**config.mk**
```make
export PLATFORM = asap7
export DESIGN_NAME = pulse_stretch_fsm
export DESIGN_NICKNAME = d
export VERILOG_FILES = /design/src/rtl/pulse_stretch_pkg.sv /design/src/rtl/pulse_stretch_cnt.sv /design/src/rtl/pulse_stretch_fsm.sv
export SDC_FILE = /design/constraint.sdc
export NUM_CORES = 1
export LEC_CHECK = 0
export BUFFER_PORTS_ARGS = -buffer_cell BUFx2_ASAP7_75t_R
export CORE_MARGIN = 1
export CORE_UTILIZATION = 41
export CORNER = TC
export CTS_BUF_LIST = BUFx2_ASAP7_75t_R BUFx4_ASAP7_75t_R BUFx8_ASAP7_75t_R
export CTS_CLUSTER_DIAMETER = 10
export DETAILED_ROUTE_END_ITERATION = 7
export SLEW_MARGIN = 5
export SYNTH_ARGS = -nofsm -noshare
export SYNTH_HDL_FRONTEND = slang
export SYNTH_SLANG_ARGS = --single-unit
```
**constraint.sdc**
```tcl
# times in ps, capacitances in fF
create_clock -name clk -period 410 [get_ports clk]
set_clock_uncertainty 5 [all_clocks]
set_input_delay 61.5 -clock clk [delete_from_list [all_inputs] [get_ports clk]]
set_output_delay 61.5 -clock clk [all_outputs]
set_load 1 [all_outputs]
```
**src/rtl/pulse_stretch_pkg.sv**
```systemverilog
// pulse_stretch_pkg
//   Shared definitions for the pulse stretcher: FSM state encoding and the
//   default parameter values used by pulse_stretch_fsm.
package pulse_stretch_pkg;

  localparam int HIGH_CYCLES_DEF = 8;
  localparam int GAP_CYCLES_DEF  = 2;
  localparam int CW_DEF          = 8;

  // 2-bit encoding; 2'b11 is illegal and recovers to IDLE.
  typedef enum logic [1:0] {
    IDLE = 2'b00,
    HIGH = 2'b01,
    GAP  = 2'b10
  } state_t;

endpackage

```
**src/rtl/pulse_stretch_cnt.sv**
```systemverilog
// pulse_stretch_cnt
//   Loadable CW-bit down-counter. Load has priority over decrement.
//   clk      in   system clock
//   reset_n  in   async active-low reset, clears count to 0
//   load     in   load load_val on the next edge
//   load_val in   CW-bit value to load
//   dec      in   decrement by one on the next edge
//   zero     out  count is 0
module pulse_stretch_cnt #(
  parameter int CW = 8
) (
  input  logic          clk,
  input  logic          reset_n,
  input  logic          load,
  input  logic [CW-1:0] load_val,
  input  logic          dec,
  output logic          zero
);

  logic [CW-1:0] cnt;

  // The FSM never asks for a decrement at zero, so no wrap guard here.
  always_ff @(posedge clk or negedge reset_n) begin
    if (!reset_n)  cnt <= '0;
    else if (load) cnt <= load_val;
    else if (dec)  cnt <= cnt - 1'b1;
  end

  assign zero = (cnt == '0);

endmodule

```
**src/rtl/pulse_stretch_fsm.sv**
```systemverilog
// pulse_stretch_fsm
//   Converts a single-cycle tick into a HIGH_CYCLES-wide level pulse followed
//   by a GAP_CYCLES low guard gap. Moore FSM; outputs decode from registers.
//   clk      in   system clock
//   reset_n  in   async active-low reset
//   tick     in   single-cycle request
//   level    out  stretched pulse
//   busy     out  high in HIGH or GAP
//   missed   out  one-cycle flag after a dropped tick
//   Build option: PULSE_STRETCH_RETRIGGER_EN -- a tick in HIGH or GAP
//   (re)starts a full HIGH_CYCLES pulse and missed stays 0.
module pulse_stretch_fsm
  import pulse_stretch_pkg::*;
#(
  parameter int HIGH_CYCLES = HIGH_CYCLES_DEF,
  parameter int GAP_CYCLES  = GAP_CYCLES_DEF,
  parameter int CW          = CW_DEF
) (
  input  logic clk,
  input  logic reset_n,
  input  logic tick,
  output logic level,
  output logic busy,
  output logic missed
);

`ifdef PULSE_STRETCH_RETRIGGER_EN
  localparam bit RETRIG = 1'b1;
`else
  localparam bit RETRIG = 1'b0;
`endif

  localparam logic [CW-1:0] HIGH_LOAD = CW'(HIGH_CYCLES - 1);
  // GAP_CYCLES==0 skips GAP entirely, so its load value is never used.
  localparam logic [CW-1:0] GAP_LOAD  = (GAP_CYCLES > 0) ? CW'(GAP_CYCLES - 1) : '0;

  state_t        state_q, state_d;
  logic          load, dec, zero;
  logic [CW-1:0] load_val;
  logic          missed_q, missed_d;

  pulse_stretch_cnt #(.CW(CW)) u_cnt (
    .clk      (clk),
    .reset_n  (reset_n),
    .load     (load),
    .load_val (load_val),
    .dec      (dec),
    .zero     (zero)
  );

  always_ff @(posedge clk or negedge reset_n) begin
    if (!reset_n) begin
      state_q  <= IDLE;
      missed_q <= 1'b0;
    end else begin
      state_q  <= state_d;
      missed_q <= missed_d;
    end
  end

  always_comb begin
    state_d  = state_q;
    load     = 1'b0;
    load_val = HIGH_LOAD;
    dec      = 1'b0;
    missed_d = !RETRIG && tick && (state_q != IDLE);
    case (state_q)
      IDLE: begin
        if (tick) begin
          state_d = HIGH;
          load    = 1'b1;
        end
      end
      HIGH: begin
        if (RETRIG && tick) begin
          load = 1'b1;
        end else if (zero) begin
          // Counter already sits at 0, so IDLE needs no reload.
          if (GAP_CYCLES == 0) begin
            state_d = IDLE;
          end else begin
            state_d  = GAP;
            load     = 1'b1;
            load_val = GAP_LOAD;
          end
        end else begin
          dec = 1'b1;
        end
      end
      GAP: begin
        if (RETRIG && tick) begin
          state_d = HIGH;
          load    = 1'b1;
        end else if (zero) begin
          state_d = IDLE;
        end else begin
          dec = 1'b1;
        end
      end
      default: state_d = IDLE;
    endcase
  end

  assign level  = (state_q == HIGH);
  assign busy   = (state_q != IDLE);
  assign missed = missed_q;

endmodule

```
---- Word level (Yosys, flattened, before mapping) ----
Cells that the tools add are included.
storage, ports and cells
  bits in registers ....................... 11
  word-level logic and storage cells ...... 29
operators by class
  $add $sub $neg .......................... 1
  equality and inequality tests ........... 5
  multiplexer cells ....................... 13
  reduce and logical (&&, ||, !) cells .... 7
operators with widths
  kind                                                    count
  2-to-1 mux 8 bit                                        2
  zero test 8 bit                                         1
  subtractor 8 x 1 -> 8 bit (second input constant)       1
  2-to-1 mux 2 bit                                        3
  2-to-1 mux 3 bit                                        2
  case mux 2 bit (3 select lines)                         1
  2-to-1 mux 1 bit                                        4
  inequality test 2 x 1 -> 1 bit (second input constant)  2
  nonzero test 2 bit                                      2
  AND reduction 3 bit                                     1
  equality test 2 x 1 -> 1 bit (second input constant)    1
  equality test 2 bit (second input constant)             1
  zero test 2 bit                                         1
  inequality test 2 bit (second input constant)           1
  case mux 1 bit (2 select lines)                         1
  OR reduction 2 bit                                      1
  logical AND 1 bit                                       1

---- Depth between registers and ports, before layout ----
Gate-level depths: netlist of the first run.
  word-level depth ........................ 5
  mapped depth ............................ 6
  mapped depth without buffers ............ 4

---- By module ----
From an unflattened synthesis of the first run, not the netlist that was laid out.
second synthesis, totals
  cell total of the unflattened synthesis .. 69
  area total of the unflattened synthesis .. 9.914 µm²
modules (own cells, without submodules)
  module             times used  cells each  area an instance (µm²)
  pulse_stretch_cnt  1           48          7.334
  pulse_stretch_fsm  1           21          2.581

---- Least setup slack after synthesis of the first run ----
No wires, ideal clock.
  path kind ............................... register to register
  from .................................... register u_cnt.cnt[6]
  to ...................................... register u_cnt.cnt[0]
  library setup time ...................... 18.5 ps
  arrival time ............................ 210.2 ps
  data required time ...................... 386.5 ps
  path slack .............................. 176.2 ps
  cell stages (with the launch flop) ...... 6
  buffers on the path ..................... 1
  clock period less this slack ............ 233.8 ps
  path through ............................ DFFASRHQNx1 AND5x2 AND3x1 OA21x2 BUFx6f OR2x6
on the way
  cells in the longest elaborated chain, start to end .. 4
RTL lines
  what                                                                        line                                              RTL
  start, declared                                                             pulse_stretch_cnt.sv:20                           logic [CW-1:0] cnt;
  start signal, assigned                                                      pulse_stretch_cnt.sv:25                           else if (load) cnt <= load_val;
  start signal, assigned                                                      pulse_stretch_cnt.sv:26                           else if (dec) cnt <= cnt - 1'b1;
  zero test 8 bit (*)                                                         pulse_stretch_cnt.sv:29                           assign zero = (cnt == '0);
  2-to-1 mux 1 bit, on equally long branches                                  pulse_stretch_fsm.sv:77, pulse_stretch_fsm.sv:94
  case mux 1 bit (2 select lines) / 2-to-1 mux 1 bit (equally long branches)  -
  2-to-1 mux 8 bit / nonzero test 2 bit (equally long branches)               -
Every way passes the cells marked *; elsewhere a longest branch is shown, timed or not.
A chain may end at the register's enable or synchronous reset.

---- Worst setup path after layout of the first run ----
  from .................................... register state_q[0]
  to ...................................... output level
on the way
  cells in the longest elaborated chain, start to end .. 1
RTL lines
  what                          line                      RTL
  start, declared               pulse_stretch_fsm.sv:37   state_t state_q, state_d;
  start signal, assigned        pulse_stretch_fsm.sv:56   state_q <= state_d;
  equality test 2 x 1 -> 1 bit  pulse_stretch_fsm.sv:104  assign level = (state_q == HIGH);
  end, declared                 pulse_stretch_fsm.sv:22   output logic level,
No other way between the ends.

==> metrics.md, run 1 <==
| Metric | Value |
|---|---|
| CP peak stage delay | `93 ps` |
| M2 wire length | `62 um` |
| Highest Signal Layer | `M5` |
| Setup crit end kind | `primary output` |
| DP Wirelength | `112 um` |
| Clock sink count | `11` |
| Yosys reg bits | `11` |
| Drt pass-1 iters | `2` |
| CTS tree | `built` |
| Fin crit period | `271 ps` |
| Routed WL per cell | `1.26 um` |
| Post-layout net count | `83` |
| Maximum clock rate | `3.69 GHz` |
| Via density | `5.21` |
| Cell Pwr Density | `14000 nW/um^2` |
| Layout area overhead | `13.7%` |
| DRC | `0` |
| Cell area after synthesis | `10.3 sq um` |
| Crit path max-delay cell type | `DFFASRHQNx1` |
| Worst-Margin Slew | `86.7 ps` |
| Post-cts sizing count | `0` |
| Num CTS Buffers | `3` |
| WP data required | `344 ps` |
| Htree depth | `1` |
| Total Power | `164 uW` |
| WHS | `11.4 ps` |
| Routability cong. | `0.501` |
| Clock transition at the registers of the reported paths | `23 ps` |
| Cell Rows | `18` |
| M4 Routed Length | `7 um` |
| Synth top area cells | `DFFASRHQNx1 (40%), BUFx6f (7.1%), AND5x2 (5.7%), AO21x1 (4.2%), AND3x1 (3.4%)` |
| Post-CTS setup buffer count | `0` |
| Pre-CTS setup slack | `160 ps` |
| Worst endpoint data arrival time | `204 ps` |
| Max-Cap Viols | `0` |
| Unrepaired setup endpoints after global routing | `no` |
| Overflow after GRT | `0` |
| Leading area contributor after synthesis | `DFFASRHQNx1` |
| Hold crit path type | `in -> async` |
| Hold Fails Final Rpt | `0` |
| Slew headroom | `0.729` |
| Syn Inst Count | `65` |
| Crit path max-delay family | `flip-flops` |
| Initial Util | `0.427` |
| Fin crit share | `0.660` |
| Status | `finished clean` |
| WL M3 | `70 um` |
| Worst ir drop on vdd | `3.14 mV` |
| Endpoints failing setup | `0` |
| Largest net degree at the start of global routing | `12` |
| Io pins | `6` |
| ANT cells | `0` |
| Synth Flop Type | `DFFASRHQNx1` |
| Synth top area share | `0.405` |
| Core Box Area | `24.1 sq um` |
| Share of layout cells above drive strength 1 | `0.304` |
| Global-route usage over all layers | `0.0416` |
| CP max FO | `8` |
| Die Y | `7.01 um` |
| # fillers | `120` |
| Lkg Pwr | `7.44 nW` |
| Total number of vias | `599` |
| Die area | `49.2 sq um` |
| Critical-path cell list | `INVx1 > AND2x2 > BUFx2` |
| Hold-fix buffers, CTS | `0` |
| CP Launch Type | `flip-flop` |
| Chip width | `7.01 um` |
| Later-pin clock latency in the skew report | `41 ps` |
| Synth cell count leaders | `DFFASRHQNx1 (11), AO21x1 (5), BUFx6f (5), INVx1 (5)` |
| Mean Syn Cell Area | `0.159 sq um` |
| Port Buffer Count | `5` |
| DR iter-0 viols | `14` |
| Top-count cell post-synth | `DFFASRHQNx1` |
| First-pass GRT wire length | `261 um` |
| CTS Root Buffer Type | `BUFx2` |
| Antenna-violating nets left | `0` |
| Final-report max-slew violation count | `0` |
| Maximum clock insertion buffer count | `2` |
| Final WL | `145 um` |
| Vias in the first global route | `573` |
| Post-synth ARST share | `1.00` |
| CP bufs+invs | `2` |
| Worst Path Class, Setup | `reg -> out` |
| Seq/Total Area, Yosys | `0.405` |
| Synth unique cells | `24` |
| Setup TNS | `0 ps` |
| Yosys warning count | `1` |
| Setup WS post-layout | `139 ps` |
==> layout make-up <==
cell class / count / area (sq um) / area share
timing repair buffer: 5 / 0.365 / 0.0311
sequential: 11 / 4.17 / 0.356
multi-input combinational: 43 / 5.15 / 0.439
tap: 36 / 1.05 / 0.0896
clock buffer: 4 / 0.292 / 0.0249
inverter: 5 / 0.219 / 0.0187
tie: 11 / 0.481 / 0.0410
==> stage by stage <==
stage | cells | util | cell area (sq um)
6_report | 115 | 0.486 | 11.7
5_1_grt | 115 | 0.486 | 11.7
4_1_cts | 115 | 0.486 | 11.7
3_5_place_dp | 111 | 0.473 | 11.4
3_3_place_gp | 111 | 0.473 | 11.4
2_1_floorplan | 75 | - | 10.7
==> placed cells by master (no fill, tap or decap), drive strengths merged, types with 2 or more instances in the layout <==
| master | instances |
|---|---|
| XOR2 | 3 |
| AOI21 | 2 |
| AND3 | 5 |
| INV | 5 |
| XNOR2 | 2 |
| NAND2 | 4 |
| AND5 | 2 |
| BUF | 9 |
| OR3 | 2 |
| AO21 | 5 |
| NOR2 | 6 |
| DFFASRHQN | 11 |
| OA21 | 3 |
| TIEHI | 11 |
| AND2 | 3 |
==> where the power goes <==
group	leakage, nW	internal (mW)	total (mW)	switching [mW]
Clock	0.273	0.00988	0.0207	0.0108
Combinational	5.40	0.0490	0.0845	0.0355
Sequential	1.77	0.0394	0.0593	0.0199
Total	7.44	0.0983	0.164	0.0662
==> registers in the layout, summed over array words and instances (netlist names) <==
register	count
u_cnt.cnt	8
state_q	2
missed	1
==> final timing paths <==
check	start	to	slack, ps	cells after the start
max	state_q[0]	level	139	3
min	reset_n	state_q[0]	11	1
max reg2reg	u_cnt.cnt[0]	u_cnt.cnt[0]	155	4
min reg2reg	u_cnt.cnt[7]	u_cnt.cnt[7]	59	1
max in group asynchronous	reset_n	u_cnt.cnt[7]	370	1
min in group clk	tick	missed	38	2
==> worst register-to-register path: cells and delay by family, from the launching register on <==
kind / cells / stage delay, ps
and+or+nand+nor: 3 / 109
AOI/OAI and AO/OA: 1 / 40
DFF: 1 / 88
==> routing by layer <==
| layer | vias to the layer above | GRT usage |
|---|---|---|
| M2 | 342 | 0.0938 |
| M6 | 0 | 0 |
| M3 | 25 | 0.0777 |
| M1 | 225 | - |
| M4 | 7 | 0.0160 |
| M5 | 0 | 0.0181 |
| M7 | - | 0 |
==> cells by family after synthesis <==
logic type,Yosys count,share of synthesized area
buffers and inverters,10,0.0919
AO/OA/AOI/OAI,12,0.123
AND/OR/NAND/NOR,26,0.293
flip-flops,11,0.405
XOR/XNOR,5,0.0835
other,1,0.00424
Note: power is estimated with default switching activity, not from simulation.
==> inputs of run 2 (changes only) <==
- ABC_AREA: not set -> 1
- clock period: 410 -> 260 ps (I/O delays scaled with it)
==> run 2 against run 1 <==
- die area up 1.7%
- critical endpoint is now u_cnt.cnt[4]
- utilization up 5.6 points
- clock power up 59%
- routed wire length up 14%
- register-to-register slack worse by 140 ps
- clock-buffer cell count unchanged
- non-clock buffer count up 6
- largest cell class unchanged
==> metrics.md, run 2 <==
| Metric | Value |
|---|---|
| CP Launch Type | `flip-flop` |
| Worst Path Class, Setup | `reg -> reg` |
| M4 Routed Length | `5 um (-29%)` |
| Syn Inst Count | `78 (+20%)` |
| Hold Fails Final Rpt | `0 (unchanged)` |
| Post-layout net count | `107 (+29%)` |
| Worst-Margin Slew | `68.8 ps (-17.9 ps)` |
| Final-report max-slew violation count | `0 (unchanged)` |
| Largest register FFs | `8 (unchanged)` |
| Xor and xnor area share after synthesis | `0.0456 (-0.0379)` |
| Share of layout cells above drive strength 1 | `0.330 (+0.0263)` |
| Leading cell type in the layout, fill and taps excluded | `NAND2x1` |
| WL M3 | `82 um (+17%)` |
| Core Box Area | `24.4 sq um (+1.1%)` |
| Fin crit period | `250 ps` |
| Crit. Startpoint | `state_q[0]` |
| CTS Root Buffer Type | `BUFx2` |
| CP bufs+invs | `0 (-2)` |
| Num CTS Buffers | `3 (unchanged)` |
| WP data required | `279 ps (-65 ps)` |
| Global-route usage over all layers | `0.0465 (+0.00493)` |
| Filler-free cell count of the finished design | `139 (+21%)` |
| CP max FO | `5 (-3)` |
| Die area | `50.0 sq um (+1.7%)` |
| Yosys warning count | `1 (unchanged)` |
| Most frequent cells in the layout | `NAND2x1 (13), INVx1 (11), DFFASRHQNx1 (11), TIEHIx1 (11), BUFx2 (10)` |
| Main combinational cell family by area after synthesis | `simple AND/OR/NAND/NOR gates` |
| Worst Reg2Reg Path Length in Cells | `5 (+1)` |
| Slew headroom | `0.785 (+0.0560)` |
| Clock transition at the registers of the reported paths | `22 ps (about the same)` |
| Reg-to-reg startpoint | `state_q[0]` |
| Largest net degree at the start of global routing | `12 (unchanged)` |
| DP Wirelength | `130 um (+17%)` |
| Port Buffer Count | `5 (unchanged)` |
| Maximum clock rate | `4.00 GHz` |
| Mean Syn Cell Area | `0.135 sq um (-15%)` |
| Setup crit end kind | `flip-flop` |
| DR iter-0 viols | `9 (-5)` |
| Synth top area share | `0.395 (-0.00950)` |
| Area share of and/or/nand/nor cells after synthesis | `0.327 (+0.0346)` |
| Hold crit path type | `in -> async` |
| Unrepaired setup endpoints after global routing | `no` |
| Crit path max-delay family | `flip-flops` |
| Largest register by flop count | `u_cnt.cnt` |
| Max-Cap Viols | `0 (unchanged)` |
| Worst setup path endpoint | `u_cnt.cnt[4]` |
| Later-pin clock latency in the skew report | `40 ps (about the same)` |
| Maximum clock insertion buffer count | `2 (unchanged)` |
| Setup TNS | `0 ps (unchanged)` |
| R2R Setup Slk | `10 ps (-145 ps)` |
| Adder-cell area share of the yosys netlist | `0 (unchanged)` |
| WHS | `6.13 ps (-5.22 ps)` |
| Io pins | `6 (unchanged)` |
| Post-cts sizing count | `0 (unchanged)` |
| Htree depth | `1 (unchanged)` |
| Initial Util | `0.432 (+0.00556)` |
| Setup WS post-layout | `9.99 ps (-129 ps)` |
| M2 wire length | `73 um (+18%)` |
| Fin crit share | `0.962` |
| Synth unique cells | `19 (-21%)` |
| Layout area overhead | `25.1%` |
| Clock sink count | `11 (unchanged)` |
| Antenna-violating nets left | `0 (unchanged)` |
| Post-synthesis compound-gate area fraction | `0.164 (+0.0413)` |
| DRC | `0 (unchanged)` |
| Vias in the first global route | `667 (+16%)` |
| Crit path max-delay cell type | `DFFASRHQNx1` |
| Pre-CTS setup slack | `7.93 ps (-152 ps)` |
| Critical-path cell list | `XNOR2x2 > AO21x1 > NOR2x1 > NAND2x1 > AOI21x1` |
| Placed cells | `134 (+21%)` |
| Seq/Total Area, Yosys | `0.395 (-0.00950)` |
| Design area | `13.2 sq um (+13%)` |
| Leading area contributor after synthesis | `DFFASRHQNx1` |
| Synth top area cells | `DFFASRHQNx1 (40%), NAND2x1 (11%), NOR2x1 (5.8%), NOR2x2 (5.5%), AOI21x1 (5.5%)` |
| Cell count along the critical path | `5 (+2)` |
| Synth Flop Type | `DFFASRHQNx1` |
| Post-synth ARST share | `1.00 (unchanged)` |
| First-pass GRT wire length | `290 um (+11%)` |
| Status | `finished clean` |
| CTS tree | `built` |
| Cell Rows | `18 (unchanged)` |
| Yosys reg bits | `11 (unchanged)` |
| Total number of vias | `675 (+13%)` |
| Cell area after synthesis | `10.6 sq um (+2.4%)` |
| Top-count cell post-synth | `NAND2x1` |
| Endpoints failing setup | `0 (unchanged)` |
| Drt pass-1 iters | `2 (unchanged)` |
| Final WL | `166 um (+14%)` |
| Worst endpoint data arrival time | `269 ps (+64 ps)` |
| Routability cong. | `0.480 (-4.3%)` |
| Die Y | `7.07 um (+0.86%)` |
| Cell Pwr Density | `30200 nW/um^2 (+120%)` |
| Overflow after GRT | `0 (unchanged)` |
| Chip width | `7.07 um (+0.86%)` |
| Via density | `4.86 (-6.8%)` |
| Worst flop-to-flop path endpoint | `u_cnt.cnt[4]` |
| Lkg Pwr | `8.42 nW (+13%)` |
| Worst ir drop on vdd | `11.0 mV (+250%)` |
| ANT cells | `0 (unchanged)` |
| CP peak stage delay | `84 ps (-9 ps)` |
| Post-DP Area | `12.8 sq um (+12%)` |
| Routed WL per cell | `1.19 um (-5.3%)` |
| Synth cell count leaders | `NAND2x1 (13), DFFASRHQNx1 (11), INVx1 (11), NOR2x1 (7)` |
-- run 2: cell types whose count changed after synthesis, moves of 3 or more --
cell	change
XNOR2x2	+3
AOI21x1	+3
NAND2x1	+9
NAND2x2	+3
INVx1	+6
AND3x1	-3
NOR2x1	+3
BUFx6f	-5
OAI21x1	+5
-- run 2: routing by layer --
layer,vias up,track usage,share of wire
M2,379,0.104,0.44
M4,8,0.0134,0.030
M7,-,0,0
M3,11,0.0912,0.49
M5,0,0.0196,0.024
M6,0,0,0
M1,277,-,-
-- run 2: logic make-up after synthesis --
logic type	count (synthesis)
DFF	11
buffers and inverters	14
AOI/OAI and AO/OA	16
xor gates and xnor gates	3
other	1
and+or+nand+nor	33
-- run 2: how the worst min path moves through the flow --
stage                     startpoint            to  slack, ps  depth (start not counted)
final                        reset_n  u_cnt.cnt[6]          6                          2
after global routing         reset_n  u_cnt.cnt[0]          7                          2
after CTS                    reset_n  u_cnt.cnt[6]          5                          2
after detailed placement     reset_n  u_cnt.cnt[6]         39                          1
after global placement       reset_n  u_cnt.cnt[7]         40                          1
after floorplan              reset_n        missed         13                          0
-- run 2: per-stage QoR --
step	util	power, mW
after global routing	0.541	0.416
after global placement	0.526	0.367
after CTS	0.541	0.402
after floorplan	-	0.324
final	0.541	0.399
after detailed placement	0.526	0.369
-- run 2: layout make-up --
cell class | instances | area [sq um]
multi-input combinational | 52 | 5.67
tie | 11 | 0.481
inverter | 14 | 0.671
sequential | 11 | 4.17
timing repair buffer | 11 | 0.875
clock buffer | 4 | 0.292
tap | 36 | 1.05
fill | 146 | 11.2
-- run 2: repair_timing --
item                                   4_1_cts  5_1_grt
endpoints found under the hold margin       11        0
hold buffers                                 1        0
setup buffers                                0        0
-- run 2: power by group --
part           switching, mW  leakage (nW)  internal (mW)
registers             0.0230          1.79         0.0774
clock network         0.0174         0.273         0.0156
logic                  0.155          6.36          0.110
==> inputs of run 3 (changes only) <==
- ABC_CLOCK_PERIOD_IN_PS: not set -> 260
- CTS_BUF_LIST: BUFx2_ASAP7_75t_R BUFx4_ASAP7_75t_R BUFx8_ASAP7_75t_R -> BUFx4_ASAP7_75t_R BUFx8_ASAP7_75t_R
==> run 3 against run 2 <==
- sequential power is essentially flat
- global-route usage up 0.058 points
- clock power rose by 36%
- total power grew 3.0%
==> metrics.md, run 3 (synthesis gave the netlist of run 2 again) <==
| Metric | Value |
|---|---|
| Largest register by flop count | `u_cnt.cnt` |
| CP max FO | `5 (unchanged)` |
| Clock sink count | `11 (unchanged)` |
| Maximum clock insertion buffer count | `2 (unchanged)` |
| Setup crit end kind | `flip-flop` |
| Port Buffer Count | `5 (unchanged)` |
| Total Power | `411 uW (+3.0%)` |
| Total number of vias | `674 (-0.15%)` |
| Worst Reg2Reg Path Length in Cells | `5 (unchanged)` |
| DR iter-0 viols | `9 (unchanged)` |
| R2R Setup Slk | `12 ps (+2 ps)` |
| Maximum clock rate | `4.03 GHz (+0.65%)` |
| CTS tree | `built` |
| Hold Fails Final Rpt | `0 (unchanged)` |
| Pre-CTS setup slack | `7.93 ps (unchanged)` |
| Drt pass-1 iters | `2 (unchanged)` |
| Setup WS post-layout | `11.6 ps (+1.61 ps)` |
| Routability cong. | `0.480 (unchanged)` |
| Later-pin clock latency in the skew report | `48 ps (+7 ps)` |
| Status | `finished clean` |
| Layout area overhead | `26.2%` |
| Unrepaired setup endpoints after global routing | `no` |
| CP Launch Type | `flip-flop` |
| Largest register FFs | `8 (unchanged)` |
| Worst endpoint data arrival time | `274 ps (+6 ps)` |
| Overflow after GRT | `0 (unchanged)` |
| Cell Rows | `18 (unchanged)` |
| Post-CTS setup buffer count | `0 (unchanged)` |
| Chip width | `7.07 um (unchanged)` |
| Fin crit period | `248 ps (-1.61 ps)` |
| Io pins | `6 (unchanged)` |
| Die Y | `7.07 um (unchanged)` |
| Num CTS Buffers | `3 (unchanged)` |
| Htree depth | `1 (unchanged)` |
| Die area | `50.0 sq um (unchanged)` |
| Crit path max-delay cell type | `DFFASRHQNx1` |
| DP Wirelength | `130 um (unchanged)` |
| Worst-Margin Slew | `68.8 ps (+0.00629 ps)` |
| Largest net degree at the start of global routing | `12 (unchanged)` |
| Fin crit share | `0.955 (-0.00619)` |
| Critical-path cell list | `XNOR2x2 > AO21x1 > NOR2x1 > NAND2x1 > AOI21x1` |
| Cell Pwr Density | `30900 nW/um^2 (+2.1%)` |
| CTS Root Buffer Type | `BUFx4` |
| CP peak stage delay | `83 ps (-2 ps)` |
| Reg-to-reg startpoint | `state_q[0]` |
| Global-route usage over all layers | `0.0471 (+0.000584)` |
| Core Box Area | `24.4 sq um (unchanged)` |
| Post-cts sizing count | `0 (unchanged)` |
| Filler-free cell count of the finished design | `139 (unchanged)` |
| Final-report max-slew violation count | `0 (unchanged)` |
| Lkg Pwr | `8.63 nW (+2.4%)` |
| Most frequent cells in the layout | `NAND2x1 (13), INVx1 (11), DFFASRHQNx1 (11), TIEHIx1 (11), NOR2x1 (7)` |
| Crit path max-delay family | `flip-flops` |
| Leading cell type in the layout, fill and taps excluded | `NAND2x1` |
| Final WL | `166 um (unchanged)` |
| Setup TNS | `0 ps (unchanged)` |
| First-pass GRT wire length | `292 um (+0.69%)` |
| Share of layout cells above drive strength 1 | `0.330 (unchanged)` |
| Vias in the first global route | `670 (+0.45%)` |
| Worst ir drop on vdd | `11.1 mV (+1.3%)` |
| Endpoints failing setup | `0 (unchanged)` |
| Worst flop-to-flop path endpoint | `u_cnt.cnt[4]` |
| Hold-fix buffers, CTS | `1 (unchanged)` |
| Worst Path Class, Setup | `reg -> reg` |
| WP data required | `286 ps (+7 ps)` |
| Post-layout net count | `107 (unchanged)` |
| Clock transition at the registers of the reported paths | `16 ps (-6 ps)` |
| Slew headroom | `0.785 (about the same)` |
| DRC | `0 (unchanged)` |
| Via density | `4.85 (-0.15%)` |
| Max-Cap Viols | `0 (unchanged)` |
| CP bufs+invs | `0 (unchanged)` |
| ANT cells | `0 (unchanged)` |
| Hold crit path type | `in -> async` |
| Routed WL per cell | `1.19 um (unchanged)` |
| Placed cells | `134 (unchanged)` |
| Antenna-violating nets left | `0 (unchanged)` |
| Initial Util | `0.432 (unchanged)` |
run 3: worst max path at each step:
stage,startpoint,to,slack (ps),depth (start not counted)
finish,state_q[0],u_cnt.cnt[4],12,5
floorplan,u_cnt.cnt[0],u_cnt.cnt[7],4,6
CTS,state_q[0],u_cnt.cnt[4],10,5
global route,state_q[0],u_cnt.cnt[4],4,5
global placement,state_q[0],u_cnt.cnt[0],13,4
detailed placement,state_q[0],u_cnt.cnt[0],8,4
run 3: layer usage:
layer / track usage / routed length (um)
M7: 0 / 0
M6: 0 / 0
M5: 0.0222 / 5
M4: 0.0134 / 5
M3: 0.0912 / 82
M2: 0.105 / 72
run 3: cell type report:
cell class                      instances  area, sq um
Inverter                               14        0.671
Fill cell                             144         11.1
Tap cell                               36         1.05
Clock buffer                            4        0.408
Multi-Input combinational cell         52         5.67
Tie cell                               11        0.481
Sequential cell                        11         4.17
Timing Repair Buffer                   11        0.875
run 3: through the flow:
step	hold WS, ps	instance area [sq um]	util
global route	2.59	13.3	0.546
finish	1.43	13.3	0.546
detailed placement	39.3	12.8	0.526
CTS	0.941	13.3	0.546
floorplan	12.8	11.0	-
global placement	39.7	12.8	0.526
run 3: power by group:
part | switching (mW) | total [mW] | internal, mW | leakage, nW
Sequential | 0.0229 | 0.101 | 0.0777 | 1.79
Combinational | 0.156 | 0.266 | 0.110 | 6.36
Clock | 0.0174 | 0.0449 | 0.0275 | 0.477
Total | 0.196 | 0.411 | 0.216 | 8.63
